`src/rtl/cmsdk_mcu_pad_in_cond.sv`:
```
`default_nettype none
//------------------------------------------------------------------------------
// Module      : cmsdk_mcu_pad_in_cond
// Description : Pad input conditioner. Two-flop synchroniser, optional per-bit
//               glitch filter with shared length, and registered single-cycle
//               rising/falling edge pulses on the filtered level.
// Revision    : 1.0 - initial release
//------------------------------------------------------------------------------
module cmsdk_mcu_pad_in_cond #(
  parameter int               WIDTH     = 16,
  parameter int               FILT_W    = 4,
  parameter logic [WIDTH-1:0] RESET_VAL = {WIDTH{1'b1}}
) (
  input  logic              HCLK,
  input  logic              HRESETn,
  input  logic [WIDTH-1:0]  pad_in,
  input  logic [WIDTH-1:0]  filt_en,
  input  logic [FILT_W-1:0] filt_len,
  output logic [WIDTH-1:0]  sync_out,
  output logic [WIDTH-1:0]  filt_out,
  output logic [WIDTH-1:0]  rise_pulse,
  output logic [WIDTH-1:0]  fall_pulse
);

  localparam logic [FILT_W-1:0] c_cnt_one  = {{(FILT_W-1){1'b0}}, 1'b1};
  localparam logic [FILT_W-1:0] c_cnt_zero = '0;

  logic [WIDTH-1:0]  r_s1;
  logic [WIDTH-1:0]  r_s2;
  logic [WIDTH-1:0]  r_f;
  logic [FILT_W-1:0] r_cnt [WIDTH];
  logic [WIDTH-1:0]  r_rise;
  logic [WIDTH-1:0]  r_fall;

  logic [WIDTH-1:0]  w_f_next;
  logic [FILT_W-1:0] w_cnt_next [WIDTH];

  // Next filtered level and stability count per bit. The count only advances
  // while s2 disagrees with f; reaching the length accepts the new level. The
  // >= compare keeps the counter bounded when the length is lowered mid-count.
  always_comb begin
    w_f_next = r_f;
    for (int i = 0; i < WIDTH; i++) begin
      w_cnt_next[i] = c_cnt_zero;
      if (!filt_en[i]) begin
        w_f_next[i] = r_s2[i];
      end else if (r_s2[i] != r_f[i]) begin
        if (r_cnt[i] >= filt_len) begin
          w_f_next[i] = r_s2[i];
        end else begin
          w_cnt_next[i] = r_cnt[i] + c_cnt_one;
        end
      end
    end
  end

  // Synchroniser, filter state and edge pulses. Level flops reset to the
  // pull-up level so no edge is seen across reset.
  always_ff @(posedge HCLK or negedge HRESETn) begin
    if (!HRESETn) begin
      r_s1   <= RESET_VAL;
      r_s2   <= RESET_VAL;
      r_f    <= RESET_VAL;
      r_rise <= '0;
      r_fall <= '0;
      for (int i = 0; i < WIDTH; i++) begin
        r_cnt[i] <= c_cnt_zero;
      end
    end else begin
      r_s1   <= pad_in;
      r_s2   <= r_s1;
      r_f    <= w_f_next;
      r_rise <= w_f_next & ~r_f;
      r_fall <= ~w_f_next & r_f;
      for (int i = 0; i < WIDTH; i++) begin
        r_cnt[i] <= w_cnt_next[i];
      end
    end
  end

  assign sync_out   = r_s2;
  assign filt_out   = r_f;
  assign rise_pulse = r_rise;
  assign fall_pulse = r_fall;

endmodule
`default_nettype wire
```
`config.mk`:
```
export PLATFORM = asap7
export DESIGN_NAME = cmsdk_mcu_pad_in_cond
export DESIGN_NICKNAME = d
export VERILOG_FILES = /design/src/rtl/cmsdk_mcu_pad_in_cond.sv
export SDC_FILE = /design/constraint.sdc
export NUM_CORES = 1
export LEC_CHECK = 0
export ABC_AREA = 1
export BUFFER_PORTS_ARGS = -buffer_cell BUFx2_ASAP7_75t_R
export CAP_MARGIN = 40
export CELL_PAD_IN_SITES_DETAIL_PLACEMENT = 1
export CELL_PAD_IN_SITES_GLOBAL_PLACEMENT = 1
export CORE_UTILIZATION = 52
export CORNER = TC
export CTS_CLUSTER_SIZE = 25
export DETAILED_ROUTE_END_ITERATION = 10
export GPL_TIMING_DRIVEN = 0
export PLACE_DENSITY = 0.84
export SETUP_SLACK_MARGIN = 30.0
export SLEW_MARGIN = 20
export SYNTH_ARGS = -nofsm -noshare
export SYNTH_HDL_FRONTEND = slang
export SYNTH_SLANG_ARGS = --single-unit
```
`constraint.sdc`:
```
# times in ps, capacitances in fF
create_clock -name HCLK -period 546 [get_ports HCLK]
set_input_delay 109.2 -clock HCLK [delete_from_list [all_inputs] [get_ports HCLK]]
set_output_delay 109.2 -clock HCLK [all_outputs]
set_load 0.5 [all_outputs]
```
`asap7_excerpts/config.mk`:
```
# Some lines of asap7/config.mk
# A value set with ?= is a default, which the design's own settings replace.
export DONT_USE_CELLS          = *x1p*_ASAP7* *xp*_ASAP7*
export DONT_USE_CELLS          += SDF* ICG*
export MIN_ROUTING_LAYER       ?= M2
export MIN_CLK_ROUTING_LAYER   ?= M4
export MAX_ROUTING_LAYER       ?= M7
```
`asap7_excerpts/tech.lef`:
```
# Some lines of asap7/lef/asap7_tech_1x_201209.lef
LAYER M2
  TYPE ROUTING ;
  DIRECTION HORIZONTAL ;
  WIDTH 0.018 ;
  PITCH 0.045 0.036 ;
END M2
LAYER M3
  TYPE ROUTING ;
  DIRECTION VERTICAL ;
  PITCH 0.036 ;
  WIDTH 0.018 ;
END M3
LAYER M4
  TYPE ROUTING ;
  DIRECTION HORIZONTAL ;
  PITCH 0.048 ;
  WIDTH 0.024 ;
END M4
LAYER M5
  TYPE ROUTING ;
  DIRECTION VERTICAL ;
  PITCH 0.048 ;
  WIDTH 0.024 ;
END M5
LAYER M6
  TYPE ROUTING ;
  DIRECTION HORIZONTAL ;
  PITCH 0.064 ;
  WIDTH 0.032 ;
END M6
LAYER M7
  TYPE ROUTING ;
  DIRECTION VERTICAL ;
  PITCH 0.064 ;
  WIDTH 0.032 ;
  TYPE ROUTING ;
  DIRECTION VERTICAL ;
END M7
# Some lines of asap7/lef/asap7sc7p5t_28_R_1x_220121a.lef
SITE asap7sc7p5t
  CLASS CORE ;
  SIZE 0.054 BY 0.270 ;
END asap7sc7p5t
```
`asap7_excerpts/setRC.tcl`:
```
# Some lines of asap7/setRC.tcl
# Resistance in kohm and capacitance in fF, per um of wire. Final timing uses extracted values instead.
set_layer_rc -layer M2 -resistance 4.62311E-02 -capacitance 1.84542E-01
set_layer_rc -layer M3 -resistance 3.63251E-02 -capacitance 1.53955E-01
set_layer_rc -layer M4 -resistance 2.03083E-02 -capacitance 1.89434E-01
set_layer_rc -layer M5 -resistance 1.93005E-02 -capacitance 1.71593E-01
set_layer_rc -layer M6 -resistance 1.18619E-02 -capacitance 1.76146E-01
set_layer_rc -layer M7 -resistance 1.25311E-02 -capacitance 1.47030E-01
set_wire_rc -signal -resistance 3.23151E-02 -capacitance 1.73323E-01
set_wire_rc -clock -resistance 5.13971E-02 -capacitance 1.44549E-01
```
`asap7_excerpts/cells.lib`:
```
/* Parts of the Liberty data used for synthesis and timing (excerpt, values as in the source).
   Cells: for some kinds of gate, the type with the most instances after synthesis of the first run.
   It also covers part of the worst setup path after synthesis of the first run. Some of that path's
   arcs have their delay table, in full. Further tables are examples, with their first few index
   points only. Units and nominal conditions, the same in each file, are given once. Other cells,
   attributes and tables are omitted. */
/* asap7/lib/NLDM/asap7sc7p5t_INVBUF_RVT_TT_nldm_220122.lib.gz */
library (asap7sc7p5t_INVBUF_RVT_TT_nldm_211120) {
  delay_model : table_lookup;
  capacitive_load_unit (1,ff);
  leakage_power_unit : "1pW";
  time_unit : "1ps";
  voltage_unit : "1V";
  nom_temperature : 25;
  nom_voltage : 0.7;
  operating_conditions (PVT_0P7V_25C) {
    process : 1;
    temperature : 25;
    voltage : 0.7;
  }
  cell (INVx1_ASAP7_75t_R) {
    area : 0.04374;
    leakage_power () {
      value : 51.1588;
    }
    pin (Y) {
      direction : output;
      function : "!A";
    }
    pin (A) {
      direction : input;
      capacitance : 0.619928;
      rise_capacitance : 0.619928;
      fall_capacitance : 0.619647;
    }
  }
}
/* asap7/lib/NLDM/asap7sc7p5t_SEQ_RVT_TT_nldm_220123.lib */
library (asap7sc7p5t_SEQ_RVT_TT_nldm_220123) {
  power_lut_template (passive_power_template_7x1) {
    variable_1 : input_transition_time;
  }
  cell (DFFASRHQNx1_ASAP7_75t_R) {
    area : 0.37908;
    leakage_power () {
      value : 288.555;
    }
    pin (QN) {
      direction : output;
      function : "IQN";
    }
    pin (CLK) {
      direction : input;
      capacitance : 0.462899;
      rise_capacitance : 0.462899;
      fall_capacitance : 0.461096;
      internal_power () {
        when : "(!D * !RESETN * !SETN * !QN)";
        rise_power (passive_power_template_7x1) {
          index_1 ("5, 10");
          values ( \
            "0.267014, 0.264108" \
          );
        }
      }
    }
    pin (D) {
      direction : input;
      capacitance : 0.561679;
      rise_capacitance : 0.561679;
      fall_capacitance : 0.558755;
    }
    pin (RESETN) {
      direction : input;
      capacitance : 0.73979;
      rise_capacitance : 0.73979;
      fall_capacitance : 0.737324;
    }
    pin (SETN) {
      direction : input;
      capacitance : 1.07945;
      rise_capacitance : 1.07724;
      fall_capacitance : 1.07945;
    }
    ff (IQN,IQNN) {
      clear : "!SETN";
      clocked_on : "CLK";
      next_state : "!D";
      preset : "!RESETN";
    }
  }
}
/* asap7/lib/NLDM/asap7sc7p5t_SIMPLE_RVT_TT_nldm_211120.lib.gz */
library (asap7sc7p5t_SIMPLE_RVT_TT_nldm_211120) {
  lu_table_template (delay_template_7x7_x1) {
    variable_1 : input_net_transition;
    variable_2 : total_output_net_capacitance;
  }
  cell (AND3x2_ASAP7_75t_R) {
    area : 0.10206;
    pin (Y) {
      direction : output;
      function : "(A * B * C)";
      timing () {
        related_pin : "A";
        timing_sense : positive_unate;
        timing_type : combinational;
        cell_rise (delay_template_7x7_x1) {
          index_1 ("5, 10, 20, 40, 80, 160, 320");
          index_2 ("1.44, 2.88, 5.76, 11.52, 23.04, 46.08, 92.16");
          values ( \
            "26.8962, 31.1326, 38.1513, 50.4674, 73.7092, 119.483, 210.722", \
            "28.2226, 32.5626, 39.611, 51.8235, 75.1165, 120.817, 212.08", \
            "31.0709, 35.2807, 42.2934, 54.6271, 77.883, 123.658, 214.906", \
            "36.7671, 40.9843, 48.0089, 60.3513, 83.6053, 129.39, 220.644", \
            "45.1883, 49.5315, 56.6829, 69.2757, 92.564, 138.364, 229.634", \
            "56.9629, 61.4955, 68.6045, 81.1949, 104.723, 150.466, 242.074", \
            "72.672, 77.6638, 85.2566, 97.9025, 121.205, 167.017, 258.846" \
          );
        }
      }
    }
    pin (A) {
      direction : input;
      capacitance : 0.590458;
      rise_capacitance : 0.589166;
      fall_capacitance : 0.590458;
    }
    pin (B) {
      direction : input;
      capacitance : 0.550805;
      rise_capacitance : 0.550805;
      fall_capacitance : 0.539369;
    }
    pin (C) {
      direction : input;
      capacitance : 0.584114;
      rise_capacitance : 0.584114;
      fall_capacitance : 0.571866;
    }
  }
  cell (NAND2x1_ASAP7_75t_R) {
    area : 0.08748;
    leakage_power () {
      value : 91.2355;
    }
    pin (Y) {
      direction : output;
      function : "(!A) + (!B)";
    }
    pin (A) {
      direction : input;
      capacitance : 0.990183;
      rise_capacitance : 0.990183;
      fall_capacitance : 0.953971;
    }
    pin (B) {
      direction : input;
      capacitance : 0.990331;
      rise_capacitance : 0.988843;
      fall_capacitance : 0.990331;
    }
  }
  cell (NAND3x1_ASAP7_75t_R) {
    area : 0.16038;
    pin (Y) {
      direction : output;
      function : "(!A) + (!B) + (!C)";
      timing () {
        related_pin : "C";
        timing_sense : negative_unate;
        timing_type : combinational;
        cell_fall (delay_template_7x7_x1) {
          index_1 ("5, 10, 20, 40, 80, 160, 320");
          index_2 ("0.72, 1.44, 2.88, 5.76, 11.52, 23.04, 46.08");
          values ( \
            "8.98419, 11.025, 15.0662, 23.1129, 39.1768, 71.2903, 135.453", \
            "10.2093, 12.2665, 16.32, 24.3774, 40.4482, 72.559, 136.72", \
            "11.9263, 14.1592, 18.3681, 26.4373, 42.5182, 74.6238, 138.799", \
            "14.2507, 16.7711, 21.4005, 29.9512, 46.1437, 78.2682, 142.444", \
            "17.0553, 20.2174, 25.7189, 35.3812, 52.5963, 85.1396, 149.355", \
            "19.2077, 23.7059, 30.9937, 42.9956, 62.8833, 98.0718, 162.769", \
            "18.0246, 24.7019, 35.4982, 52.0022, 77.2179, 117.844, 188.809" \
          );
        }
      }
    }
    pin (A) {
      direction : input;
      capacitance : 1.29358;
      rise_capacitance : 1.29249;
      fall_capacitance : 1.29358;
    }
    pin (B) {
      direction : input;
      capacitance : 1.26033;
      rise_capacitance : 1.26033;
      fall_capacitance : 1.20717;
    }
    pin (C) {
      direction : input;
      capacitance : 1.208;
      rise_capacitance : 1.208;
      fall_capacitance : 1.14982;
    }
  }
  cell (NOR2x1_ASAP7_75t_R) {
    area : 0.08748;
    leakage_power () {
      value : 82.0628;
    }
    pin (Y) {
      direction : output;
      function : "(!A * !B)";
    }
    pin (A) {
      direction : input;
      capacitance : 1.00136;
      rise_capacitance : 0.963743;
      fall_capacitance : 1.00136;
    }
    pin (B) {
      direction : input;
      capacitance : 1.01718;
      rise_capacitance : 1.01718;
      fall_capacitance : 1.01471;
    }
  }
}
```
[Yosys cells after proc, flatten, opt, wreduce, memory -nomap -nowiden]
Index checks and enable logic that the tools add are counted.
Word-level totals
  flip-flop bits (word level): 144
  input bits: 38
  output and inout bits: 64
Operators by class
  add/sub/neg operators: 16
  magnitude comparators: 16
  eq/ne operators: 16
  muxes and demuxes: 96
  bitwise logic cells: 4
Operator list (count)
  4-bit two-way mux: 48
  4-bit by 1-bit adder with 4-bit output (second input constant): 16
  4-bit >= comparator: 16
  1-bit two-way mux: 48
  16-bit bitwise AND: 2
  16-bit NOT: 2
  1-bit != test: 16

[Depth between registers and ports, before layout]
Gate-level depths: netlist of the first run.
  depth after elaboration: 6
  gate-level depth with buffers: 8
  gate-level depth less buffers: 6

[Worst setup path before layout of the first run]
Ideal clock, no wire load.
  path type: in2reg
  from: in filt_len[2]
  to: reg r_fall[5], in the netlist fall_pulse[5]
  setup time: 21.2 ps
  arrival time: 254.1 ps
  required time: 524.8 ps
  slack: 270.7 ps
  stages: 6
  buffers on the path: 2
  path through: BUFx12f > BUFx12f > NAND2x2 > NAND3x1 > OAI21x1 > AND3x2
On the way
  longest elaborated chain between the ends: 6
Ends and longest elaborated chain
  start: declaration: RTL line 18  | input logic [FILT_W-1:0] filt_len,
  4-bit >= comparator: RTL line 48  | if (r_cnt[i] >= filt_len) begin
  1-bit two-way mux: RTL line 48
  1-bit two-way mux: RTL line 47  | end else if (r_s2[i] != r_f[i]) begin
  1-bit two-way mux: RTL line 45  | if (!filt_en[i]) begin
  16-bit NOT: RTL line 74  | r_fall <= ~w_f_next & r_f;
  16-bit bitwise AND: RTL line 74
  end signal: assignment: RTL line 74
  end: declaration: RTL line 33  | logic [WIDTH-1:0] r_fall;
No other way between the ends.

[Final worst setup path of the first run]
  from: reg r_f[0], in the netlist filt_out[0]
  to: out filt_out[0]
RTL lines
  start: declaration: RTL line 30  | logic [WIDTH-1:0] r_f;
  start signal: assignment: RTL line 72  | r_f <= w_f_next;
  end: declaration: RTL line 20  | output logic [WIDTH-1:0] filt_out,
No word-level cell between the ends.

[The excerpt's cells in the synthesized netlist of the first run]
Cells by type
  INVx1: count 152, area 6.648 um2
  DFFASRHQNx1: count 144, area 54.588 um2
  NAND2x1: count 129, area 11.285 um2
  NOR2x1: count 83, area 7.261 um2
  NAND3x1: count 16, area 2.566 um2
  AND3x2: count 6, area 0.612 um2
  other types (19): count 276, area 35.298 um2
  total: count 806, area 118.258 um2

[Cell delays on the worst setup path before layout of the first run]
Ideal clock, no wire load.
Launch
  path type: in2reg
  input arrival: 109.2 ps
Arcs
  BUFx12f: timing arc A->Y, edge in and out fall->fall, input slew 0.0 ps, fanout 9, load capacitance 10.67 fF, arc delay 16.4 ps
  BUFx12f: timing arc A->Y, edge in and out fall->fall, input slew 11.7 ps, fanout 10, load capacitance 12.50 fF, arc delay 21.4 ps
  NAND2x2: timing arc A->Y, edge in and out fall->rise, input slew 12.9 ps, fanout 2, load capacitance 1.76 fF, arc delay 13.7 ps
  NAND3x1: timing arc C->Y, edge in and out rise->fall, input slew 22.3 ps, fanout 1, load capacitance 0.95 fF, arc delay 12.9 ps
  OAI21x1: timing arc A2->Y, edge in and out fall->rise, input slew 17.2 ps, fanout 7, load capacitance 7.46 fF, arc delay 39.9 ps
  AND3x2: timing arc A->Y, edge in and out rise->rise, input slew 70.8 ps, fanout 1, load capacitance 0.56 fF, arc delay 40.6 ps
At the end point
  arrival time: 254.1 ps
  required time: 524.8 ps
  slack: 270.7 ps

==> impl_metrics.tcl, run 1 <==
set metrics [dict create \
    rows 55 \
    fmax_mhz 3150 \
    path_max_fanout 3 \
    layout_min_cycle_time_ps 318 \
    synth_area_per_cell_um2 0.147 \
    wl_m3_mm 1.14 \
    io_pins 102 \
    via_per_inst 6.12 \
    drtPass1Iterations 3 \
    area_delta_synth_final_pct 19.4 \
    grt_usage 0.0947 \
    die_y_um 17.1 \
    worst_slew_pin_slew_ps 83.4 \
    dp_hpwl_mm 1.61 \
    whs_ps 19.5 \
    drive_above_1_share 0.228 \
    numPortBuffers 98 \
    skew_ps 5.71 \
    outcome "completed" \
    post-cts-setup-buffer-count 0 \
    initial_core_util 0.530 \
    min_path_type "in -> async" \
    worstSetupPathType "reg -> out" \
    diodes 0 \
    slew_viol_final 0 \
    antenna_left 0 \
    fillers 1653 \
    cp.arrival_ps 209 \
    leakage_nw 87.7 \
    cts_hold_buf 0 \
    wl_per_cell_um 1.79 \
    postSynthRegisterBits 144 \
    dieArea_um2 292 \
    yosysWarnings 1 \
    cts_sinks 144 \
    required_ps 437 \
    num_vias 7298 \
    maxSlewHeadroom 0.739 \
    netlist_instances 806 \
    clock_path_buffers 2 \
    clkTransAtPathRegs_ps 17 \
    finalHoldViolCount 0 \
    grt_pass1_vias 7433 \
    reg2reg_depth 4 \
    ys_types 25 \
    finalSetupViolCount 0 \
    crit_path_end_kind "output pin" \
    cts.repair.resized 0 \
    multiInputGateArea_um2 54.7 \
    yosysSeqAreaShare 0.462 \
    drc 0 \
    clock_latency_ps 85 \
    wl_m4_um 150 \
    wl_m2_um 780 \
    grt_pass1_wl_mm 3.52 \
    cts_root_buf "BUFx4" \
    drt_first_iter_violations 73 \
    synthesis.area_um2 118 \
    final.setup.tns_ps 0 \
    start_kind "flip-flop" \
    finalCritPeriodShare 0.582 \
    wl_mm 2.14 \
    regArea_um2 54.6 \
    overflow 0 \
    core_area_um2 223 \
    gp_congestion 0.530 \
    dp_cells 1160 \
    htree_num_levels 4 \
    ir_worst_vdd_mv 1.89 \
    fin_cells 1192 \
    grt_max_degree 43 \
    maxCapViolCount 0 \
    p_per_area_nw_per_um2 4840 \
    die_x_um 17.1 \
    cts_buffers 17 \
    rsz0062_at_grt "false" \
    cts_tree "built" \
    nNetsFinal 1107 \
]
[critical path: stages, from the launching register on]
cell and delay (ps):
DFFASRHQNx1 71, INVx1 29, BUFx2 25
[per-layer routing]
metal,vias up,part of all wire,track usage
M1,2840,-,-
M2,4110,0.36,0.201
M3,275,0.53,0.209
M4,73,0.070,0.0242
M5,0,0.031,0.0270
M6,0,0,0
M7,-,0,0
[cell usage after synthesis]
cell	count	area share
XNOR2x2	39	0.053
NAND2x1	129	0.095
INVx1	152	0.056
BUFx6f	5	0.0062
NAND3x1	16	0.022
AND2x2	12	0.0089
AND3x1	33	0.024
OAI22x1	4	0.0049
BUFx3	2	0.0015
XOR2x2	24	0.033
AOI21x1	45	0.044
BUFx12f	3	0.0067
AND3x2	6	0.0052
NOR3x1	15	0.020
OAI21x1	49	0.048
OR3x1	15	0.011
AOI211x1	6	0.0089
NAND3x2	2	0.0049
DFFASRHQNx1	144	0.46
BUFx4f	2	0.0020
NAND2x2	14	0.017
TIEHIx1	1	0.00037
NOR2x1	83	0.061
INVx2	1	0.00049
BUFx2	4	0.0025
[placed cells by master (no fill, tap or decap), drive strengths merged]
master,Yosys,layout
BUF,16,138
AOI211,6,6
AOI21,45,45
NAND3,18,18
OAI21,49,49
AND3,39,39
OAI22,4,4
INV,153,164
NOR2,83,83
AND2,12,12
DFFASRHQN,144,144
TIEHI,1,144
OR3,15,15
XNOR2,39,39
NAND2,143,143
XOR2,24,24
NOR3,15,15
[cell families after synthesis]
group           Yosys count  synth area share
compound gates          104             0.107
xor+xnor                 63            0.0854
buf+inv                 169            0.0755
flops                   144             0.462
other cells               1          0.000370
simple gates            325             0.271
[layout make-up]
cell class | instances | area share
repair buffers | 101 | 0.0604
clock inverters | 11 | 0.00692
tie cells | 144 | 0.0446
clock buffers | 21 | 0.0278
plain buffers | 16 | 0.0157
flip-flops and latches | 144 | 0.387
multi-input cells | 492 | 0.388
inverters | 153 | 0.0475
well taps | 110 | 0.0227
[power by group]
group          internal, mW  leakage (nW)  switching, mW
logic                0.0608          58.0         0.0853
registers             0.231          22.7         0.0195
clock network         0.157          6.93          0.130
total                 0.448          87.7          0.234
[path summary, 6_finish.rpt]
check                            start        endpoint  slack (ps)
max reg2reg                  r_cnt[27]   rise_pulse[9]         314
min reg2reg                    r_s1[6]     sync_out[6]          43
max                        filt_out[0]     filt_out[0]         228
min in group HCLK           pad_in[12]        r_s1[12]          24
min                            HRESETn  rise_pulse[14]          19
max in group asynchronous      HRESETn         r_s1[8]         376
[per-stage QoR]
| step | total power [mW] | utilization | worst slack (ps) | instance area (µm²) |
|---|---|---|---|---|
| final | 0.683 | 0.633 | 228 | 141 |
| after global placement | 0.397 | 0.605 | 14.5 | 135 |
| after floorplan | 0.364 | - | 271 | 125 |
| after CTS | 0.688 | 0.633 | 225 | 141 |
| after global routing | 0.706 | 0.633 | 218 | 141 |
| after detailed placement | 0.402 | 0.611 | 227 | 136 |
[state kept, by name, indices dropped and copies added (netlist names)]
register / count
sync_out: 16
r_s1: 16
fall_pulse: 16
rise_pulse: 16
r_cnt: 64
filt_out: 16
(Power assumes the default switching activity.)
==> run 2, diff against run 1 <==
--- a/config.mk
+++ b/config.mk
@@ -5,17 +5,17 @@
 export SDC_FILE = /design/constraint.sdc
 export NUM_CORES = 1
 export LEC_CHECK = 0
-export ABC_AREA = 1
+export ABC_AREA = 0
 export BUFFER_PORTS_ARGS = -buffer_cell BUFx2_ASAP7_75t_R
 export CAP_MARGIN = 40
 export CELL_PAD_IN_SITES_DETAIL_PLACEMENT = 1
 export CELL_PAD_IN_SITES_GLOBAL_PLACEMENT = 1
-export CORE_UTILIZATION = 52
+export CORE_UTILIZATION = 49
 export CORNER = TC
 export CTS_CLUSTER_SIZE = 25
 export DETAILED_ROUTE_END_ITERATION = 10
 export GPL_TIMING_DRIVEN = 0
-export PLACE_DENSITY = 0.84
+export PLACE_DENSITY = 0.79
 export SETUP_SLACK_MARGIN = 30.0
 export SLEW_MARGIN = 20
 export SYNTH_ARGS = -nofsm -noshare
==> constraint.sdc (replaced) <==
# times in ps, capacitances in fF
create_clock -name HCLK -period 310 [get_ports HCLK]
set_input_delay 62 -clock HCLK [delete_from_list [all_inputs] [get_ports HCLK]]
set_output_delay 62 -clock HCLK [all_outputs]
set_load 0.5 [all_outputs]
==> run 2 against run 1 <==
Power increased by 71%; final area is 11% lower; sequential share of layout area is 4.7 points higher; sequential power grew 78%; die area shrank 9.1%; cell count decreased by 18%; global-route usage shrank 0.48 points; worst hold slack got worse by 11 ps; highest routed layer unchanged; first-iteration DRC count grew 59%; synthesized cell count is 30% lower; non-clock buffer count up 43; area after synthesis down 15%.
==> impl_metrics.tcl, run 2 <==
set metrics [dict create \
    ir_worst_vdd_mv 4.03 \
    grt_usage 0.0899 \
    fin_area_um2 126 \
    clkTransAtPathRegs_ps 16 \
    dp_hpwl_mm 1.35 \
    cp_cell_sequence "INVx1 -> BUFx2" \
    cts_hold_buf 35 \
    clock_path_buffers 2 \
    ys.flop_type "DFFASRHQNx1" \
    drt_first_iter_violations 116 \
    initial_core_util 0.501 \
    critPathBufInv 2 \
    rsz0062_at_grt "false" \
    min_path_type "in -> async" \
    nNetsFinal 901 \
    crit_path_end_kind "output pin" \
    yosysTopAreaCell "DFFASRHQNx1" \
    required_ps 248 \
    synthTopCellsByCount "DFFASRHQNx1, INVx1, AND3x1, XOR2x2, AND3x2" \
    diodes 0 \
    grt_pass1_wl_mm 3.09 \
    dieArea_um2 265 \
    post-cts-setup-buffer-count 0 \
    finalHoldViolCount 0 \
    power_mw 1.17 \
    netlist_instances 566 \
    leakage_nw 83.1 \
    slew_viol_final 0 \
    wl_mm 1.89 \
    io_pins 102 \
    outcome "completed" \
    wl_m2_um 673 \
    setup_ws_ps 43.9 \
    top_register "r_cnt" \
    top_layer "M5" \
    cts_root_buf "BUFx4" \
    grt_pass1_vias 6356 \
    wl_m3_mm 1.01 \
    postSynthRegisterBits 144 \
    overflow 0 \
    place_area_um2 117 \
    maxSlewHeadroom 0.542 \
    synth_top_cell_area_share 0.546 \
    cts_tree "built" \
    drive_above_1_share 0.441 \
    largest_reg_flops 64 \
    cts_sinks 144 \
    cts_buffers 17 \
    antenna_left 0 \
    final_cell_mix "DFFASRHQNx1, TIEHIx1, BUFx2" \
    yosysSeqAreaShare 0.546 \
    worstSetupPathType "reg -> out" \
    drc 0 \
    skew_ps 5.97 \
    area_delta_synth_final_pct 25.8 \
    fmax_mhz 3760 \
    ys_types 30 \
    cp.arrival_ps 204 \
    wl_per_cell_um 1.93 \
    worst_slew_pin_slew_ps 147 \
    die_x_um 16.3 \
    die_y_um 16.3 \
    wl_m4_um 144 \
    synth.most_common_cell "DFFASRHQNx1" \
    crit_family "flip-flops" \
    yosysWarnings 1 \
    path_max_fanout 4 \
    dp_cells 913 \
    grt_max_degree 61 \
    p_per_area_nw_per_um2 9280 \
    cts.repair.resized 0 \
    critPathMaxStageDelay_ps 74 \
    num_vias 6383 \
    ys_async_sr_fraction 1.00 \
    rows 52 \
    synthTopCellsByArea "DFFASRHQNx1, XOR2x2, AND3x1, AO211x2, INVx1" \
    cp_slowest_cell "DFFASRHQNx1" \
    place_ws_ps 30.0 \
    finalSetupViolCount 0 \
    start_kind "flip-flop" \
    gp_congestion 0.552 \
    fillers 1380 \
    htree_num_levels 4 \
    maxCapViolCount 0 \
    fin_cells 980 \
    synth_area_per_cell_um2 0.177 \
    numPortBuffers 98 \
    via_per_inst 6.51 \
    clock_latency_ps 86 \
    finalCritPeriodShare 0.859 \
    core_area_um2 199 \
    drtPass1Iterations 4 \
    layout_min_cycle_time_ps 266 \
    synthesis.area_um2 99.9 \
]
==> run 2: cell count changes in the layout (fill, tap and decap cells not counted), moves of 33 or more <==
cell     before  now
NAND2x1     129   12
NOR2x1       83    0
INVx1       152   80
AOI21x1      45    0
XNOR2x2      39    4
BUFx2       103  137
OAI21x1      49   16
==> run 2: final cells by class <==
cell class | instances | area (µm²) | area share
multi-input combinational | 304 | 37.6 | 0.299
timing repair buffer | 135 | 10.6 | 0.0847
tie | 144 | 6.30 | 0.0501
buffer | 25 | 3.41 | 0.0271
clock buffer | 20 | 3.85 | 0.0306
clock inverter | 12 | 2.01 | 0.0160
tap | 104 | 3.03 | 0.0241
sequential | 144 | 54.6 | 0.434
inverter | 92 | 4.30 | 0.0342
==> run 2: through the flow <==
step,setup TNS [ps],utilization,hold slack (ps)
after global placement,-10234,0.584,46.7
after CTS,0,0.631,6.67
after detailed placement,0,0.588,47.2
after global routing,0,0.631,4.77
final,0,0.631,8.97
after floorplan,0,-,35.3
==> run 2: worst paths after layout <==
path / start / end / slack [ps] / cells after the start
worst max-delay path: filt_out[15] / filt_out[15] / 44 / 2
worst min-delay path: HRESETn / r_s1[0] / 9 / 3
worst max register to register: r_cnt[32] / rise_pulse[7] / 66 / 5
worst min register to register: r_s1[2] / sync_out[2] / 43 / 1
max in group asynchronous: HRESETn / filt_out[12] / 129 / 5
min in group HCLK: pad_in[7] / r_s1[7] / 10 / 3
==> run 2: tightest hold or removal path, cell delays in order <==
cell and delay (ps):
BUFx2 13, BUFx2 17, BUFx6f 25
==> run 2: kinds of logic after synthesis <==
kind of cell	after synthesis	share of synthesized area
fa+ha+maj	4	0.00525
buf+inv	117	0.0772
simple gates	140	0.132
compound gates	104	0.148
xor+xnor	56	0.0905
other cells	1	0.000438
flops	144	0.546
==> run 2: power breakdown <==
part | leakage, nW | total (mW) | internal, mW | switching (mW)
combinational | 53.1 | 0.204 | 0.110 | 0.0938
sequential | 22.9 | 0.447 | 0.411 | 0.0360
clock | 7.13 | 0.516 | 0.278 | 0.239
==> run 2: routing by layer <==
layer  up-vias  GRT usage
M1        2354          -
M4          66     0.0299
M7           -          0
M6           0          0
M5           0     0.0249
M2        3651      0.189
M3         312      0.194
==> run 3, diff against run 2 <==
--- a/config.mk
+++ b/config.mk
@@ -5,12 +5,12 @@
 export SDC_FILE = /design/constraint.sdc
 export NUM_CORES = 1
 export LEC_CHECK = 0
-export ABC_AREA = 0
+export ABC_AREA = 1
 export BUFFER_PORTS_ARGS = -buffer_cell BUFx2_ASAP7_75t_R
 export CAP_MARGIN = 40
 export CELL_PAD_IN_SITES_DETAIL_PLACEMENT = 1
 export CELL_PAD_IN_SITES_GLOBAL_PLACEMENT = 1
-export CORE_UTILIZATION = 49
+export CORE_UTILIZATION = 48
 export CORNER = TC
 export CTS_CLUSTER_SIZE = 25
 export DETAILED_ROUTE_END_ITERATION = 10
==> run 3 against run 2 <==
Global-route usage shrank 0.59 points; power grew 4.1%; final area rose by 15%.
==> impl_metrics.tcl, run 3 (same netlist as run 1, synthesis figures left out) <==
set metrics [dict create \
    outcome "completed" \
    worst_slew_pin_slew_ps 109 \
    r2r_end "rise_pulse[7]" \
    htree_num_levels 4 \
    required_ps 248 \
    nNetsFinal 1144 \
    drtPass1Iterations 3 \
    reg2reg_depth 4 \
    die_y_um 17.7 \
    num_vias 7417 \
    die_x_um 17.7 \
    grt_usage 0.0840 \
    power.net_switching_mw 0.416 \
    p_per_area_nw_per_um2 8430 \
    wl_mm 2.08 \
    finalSetupViolCount 0 \
    whs_ps 9.78 \
    path_max_fanout 3 \
    worstHoldStart "pad_in[15]" \
    final_cell_mix "INVx1, DFFASRHQNx1, TIEHIx1" \
    cts_root_buf "BUFx4" \
    regArea_um2 54.6 \
    crit_path_end_kind "output pin" \
    rows 57 \
    layout_min_cycle_time_ps 269 \
    finalHoldViolCount 0 \
    grt_pass1_vias 7420 \
    fmax_mhz 3720 \
    top_register "r_cnt" \
    io_pins 102 \
    use_m4 0.0239 \
    fillers 1768 \
    grt_pass1_wl_mm 3.48 \
    grt_max_degree 51 \
    m3_usage 0.178 \
    diodes 0 \
    via_per_inst 6.02 \
    largest_reg_flops 64 \
    drive_above_1_share 0.257 \
    maxCapViolCount 0 \
    use_m2 0.186 \
    p_seq_frac 0.363 \
    skew_ps 6.99 \
    p_sw_frac 0.343 \
    hold_end "r_s1[15]" \
    cts_sinks 144 \
    rrSetupSlack_ps 78 \
    finalCritPeriodShare 0.868 \
    layout.cells.most_common "INVx1" \
    gp_congestion 0.545 \
    drt_first_iter_violations 132 \
    min_path_cells 3 \
    maxSlewHeadroom 0.659 \
    drc 0 \
    finish.utilization 0.598 \
    leakage_nw 90.5 \
    dieArea_um2 313 \
    place_area_um2 136 \
    min_path_type "in -> reg" \
    initial_core_util 0.491 \
    wl_per_cell_um 1.69 \
    start_kind "flip-flop" \
    cts_tree "built" \
    clkTransAtPathRegs_ps 19 \
    r2r-start "r_cnt[33]" \
    antenna_left 0 \
    overflow 0 \
    multiInputGateArea_um2 54.7 \
    p_int_mw 0.799 \
    rsz0062_at_grt "false" \
    clock_path_buffers 2 \
    worstSetupPathType "reg -> out" \
    clock_latency_ps 86 \
    cts_buffers 17 \
    pwr-share-comb 0.217 \
    p_clk_frac 0.419 \
    cp.arrival_ps 207 \
    grt-busiest-layer "M2" \
    core_area_um2 241 \
    fin_area_um2 144 \
    area_delta_synth_final_pct 21.8 \
    ir_worst_vdd_mv 3.18 \
    slew_viol_final 0 \
    numPortBuffers 98 \
    dp_hpwl_mm 1.57 \
]
run 3: cell types whose count changed in the layout (fill, tap and decap cells not counted), sizes merged, moves of 33 or more:
cell	before	now
INV	100	163
AOI21	0	45
OAI21	16	49
NAND2	12	143
NOR2	0	83
AND3	76	39
run 3: critical path, stage by stage (launching register included):
cell and delay (ps):
DFFASRHQNx1 70, INVx1 28, BUFx2 24
run 3: cell type report:
class	count	area share
multi-input cells	492	0.380
well taps	114	0.0231
repair buffers	138	0.0781
flip-flops and latches	144	0.379
plain buffers	16	0.0154
clock inverters	10	0.00658
clock buffers	22	0.0277
tie cells	144	0.0437
inverters	153	0.0469
run 3: power groups by stage:
stage               registers, mW  clock network [mW]  logic [mW]
floorplan                   0.445                   0       0.195
global placement            0.450                   0       0.249
detailed placement          0.450                   0       0.257
CTS                         0.442               0.517       0.265
global route                0.444               0.533       0.280
finish                      0.441               0.509       0.264
run 3: layer usage:
metal  vias to the layer above  routed length [µm]
M1                        2914                   -
M2                        4177                 815
M3                         260                1090
M4                          66                 124
M5                           0                  54
M6                           0                   0
M7                           -                   0
run 3: worst max-delay path by stage:
stage | startpoint | end | slack (ps) | cells after the start
after floorplan | filt_len[2] | fall_pulse[5] | 82 | 6
after global placement | HRESETn | sync_out[8] | -180 | 1
after detailed placement | filt_len[1] | fall_pulse[9] | 39 | 6
after CTS | filt_out[1] | filt_out[1] | 33 | 2
after global routing | filt_out[6] | filt_out[6] | 32 | 2
final | filt_out[6] | filt_out[6] | 41 | 2
run 3: timing repair:
| action | CTS | global route |
|---|---|---|
| endpoints found under the hold margin | 36 | 1 |
| gates resized for setup | 0 | 4 |
| setup buffers | 0 | 2 |
| hold buffers | 34 | 1 |
| endpoints found under the setup margin | 0 | 5 |
run 3: stage by stage:
stage | setup slack (ps) | setup TNS (ps) | instances | total power [mW]
3_3_place_gp | -180 | -11810 | 1161 | 0.699
2_1_floorplan | 81.9 | 0 | 949 | 0.640
5_1_grt | 31.5 | 0 | 1233 | 1.26
6_report | 41.1 | 0 | 1233 | 1.21
3_5_place_dp | 39.4 | 0 | 1164 | 0.708
4_1_cts | 33.3 | 0 | 1230 | 1.22
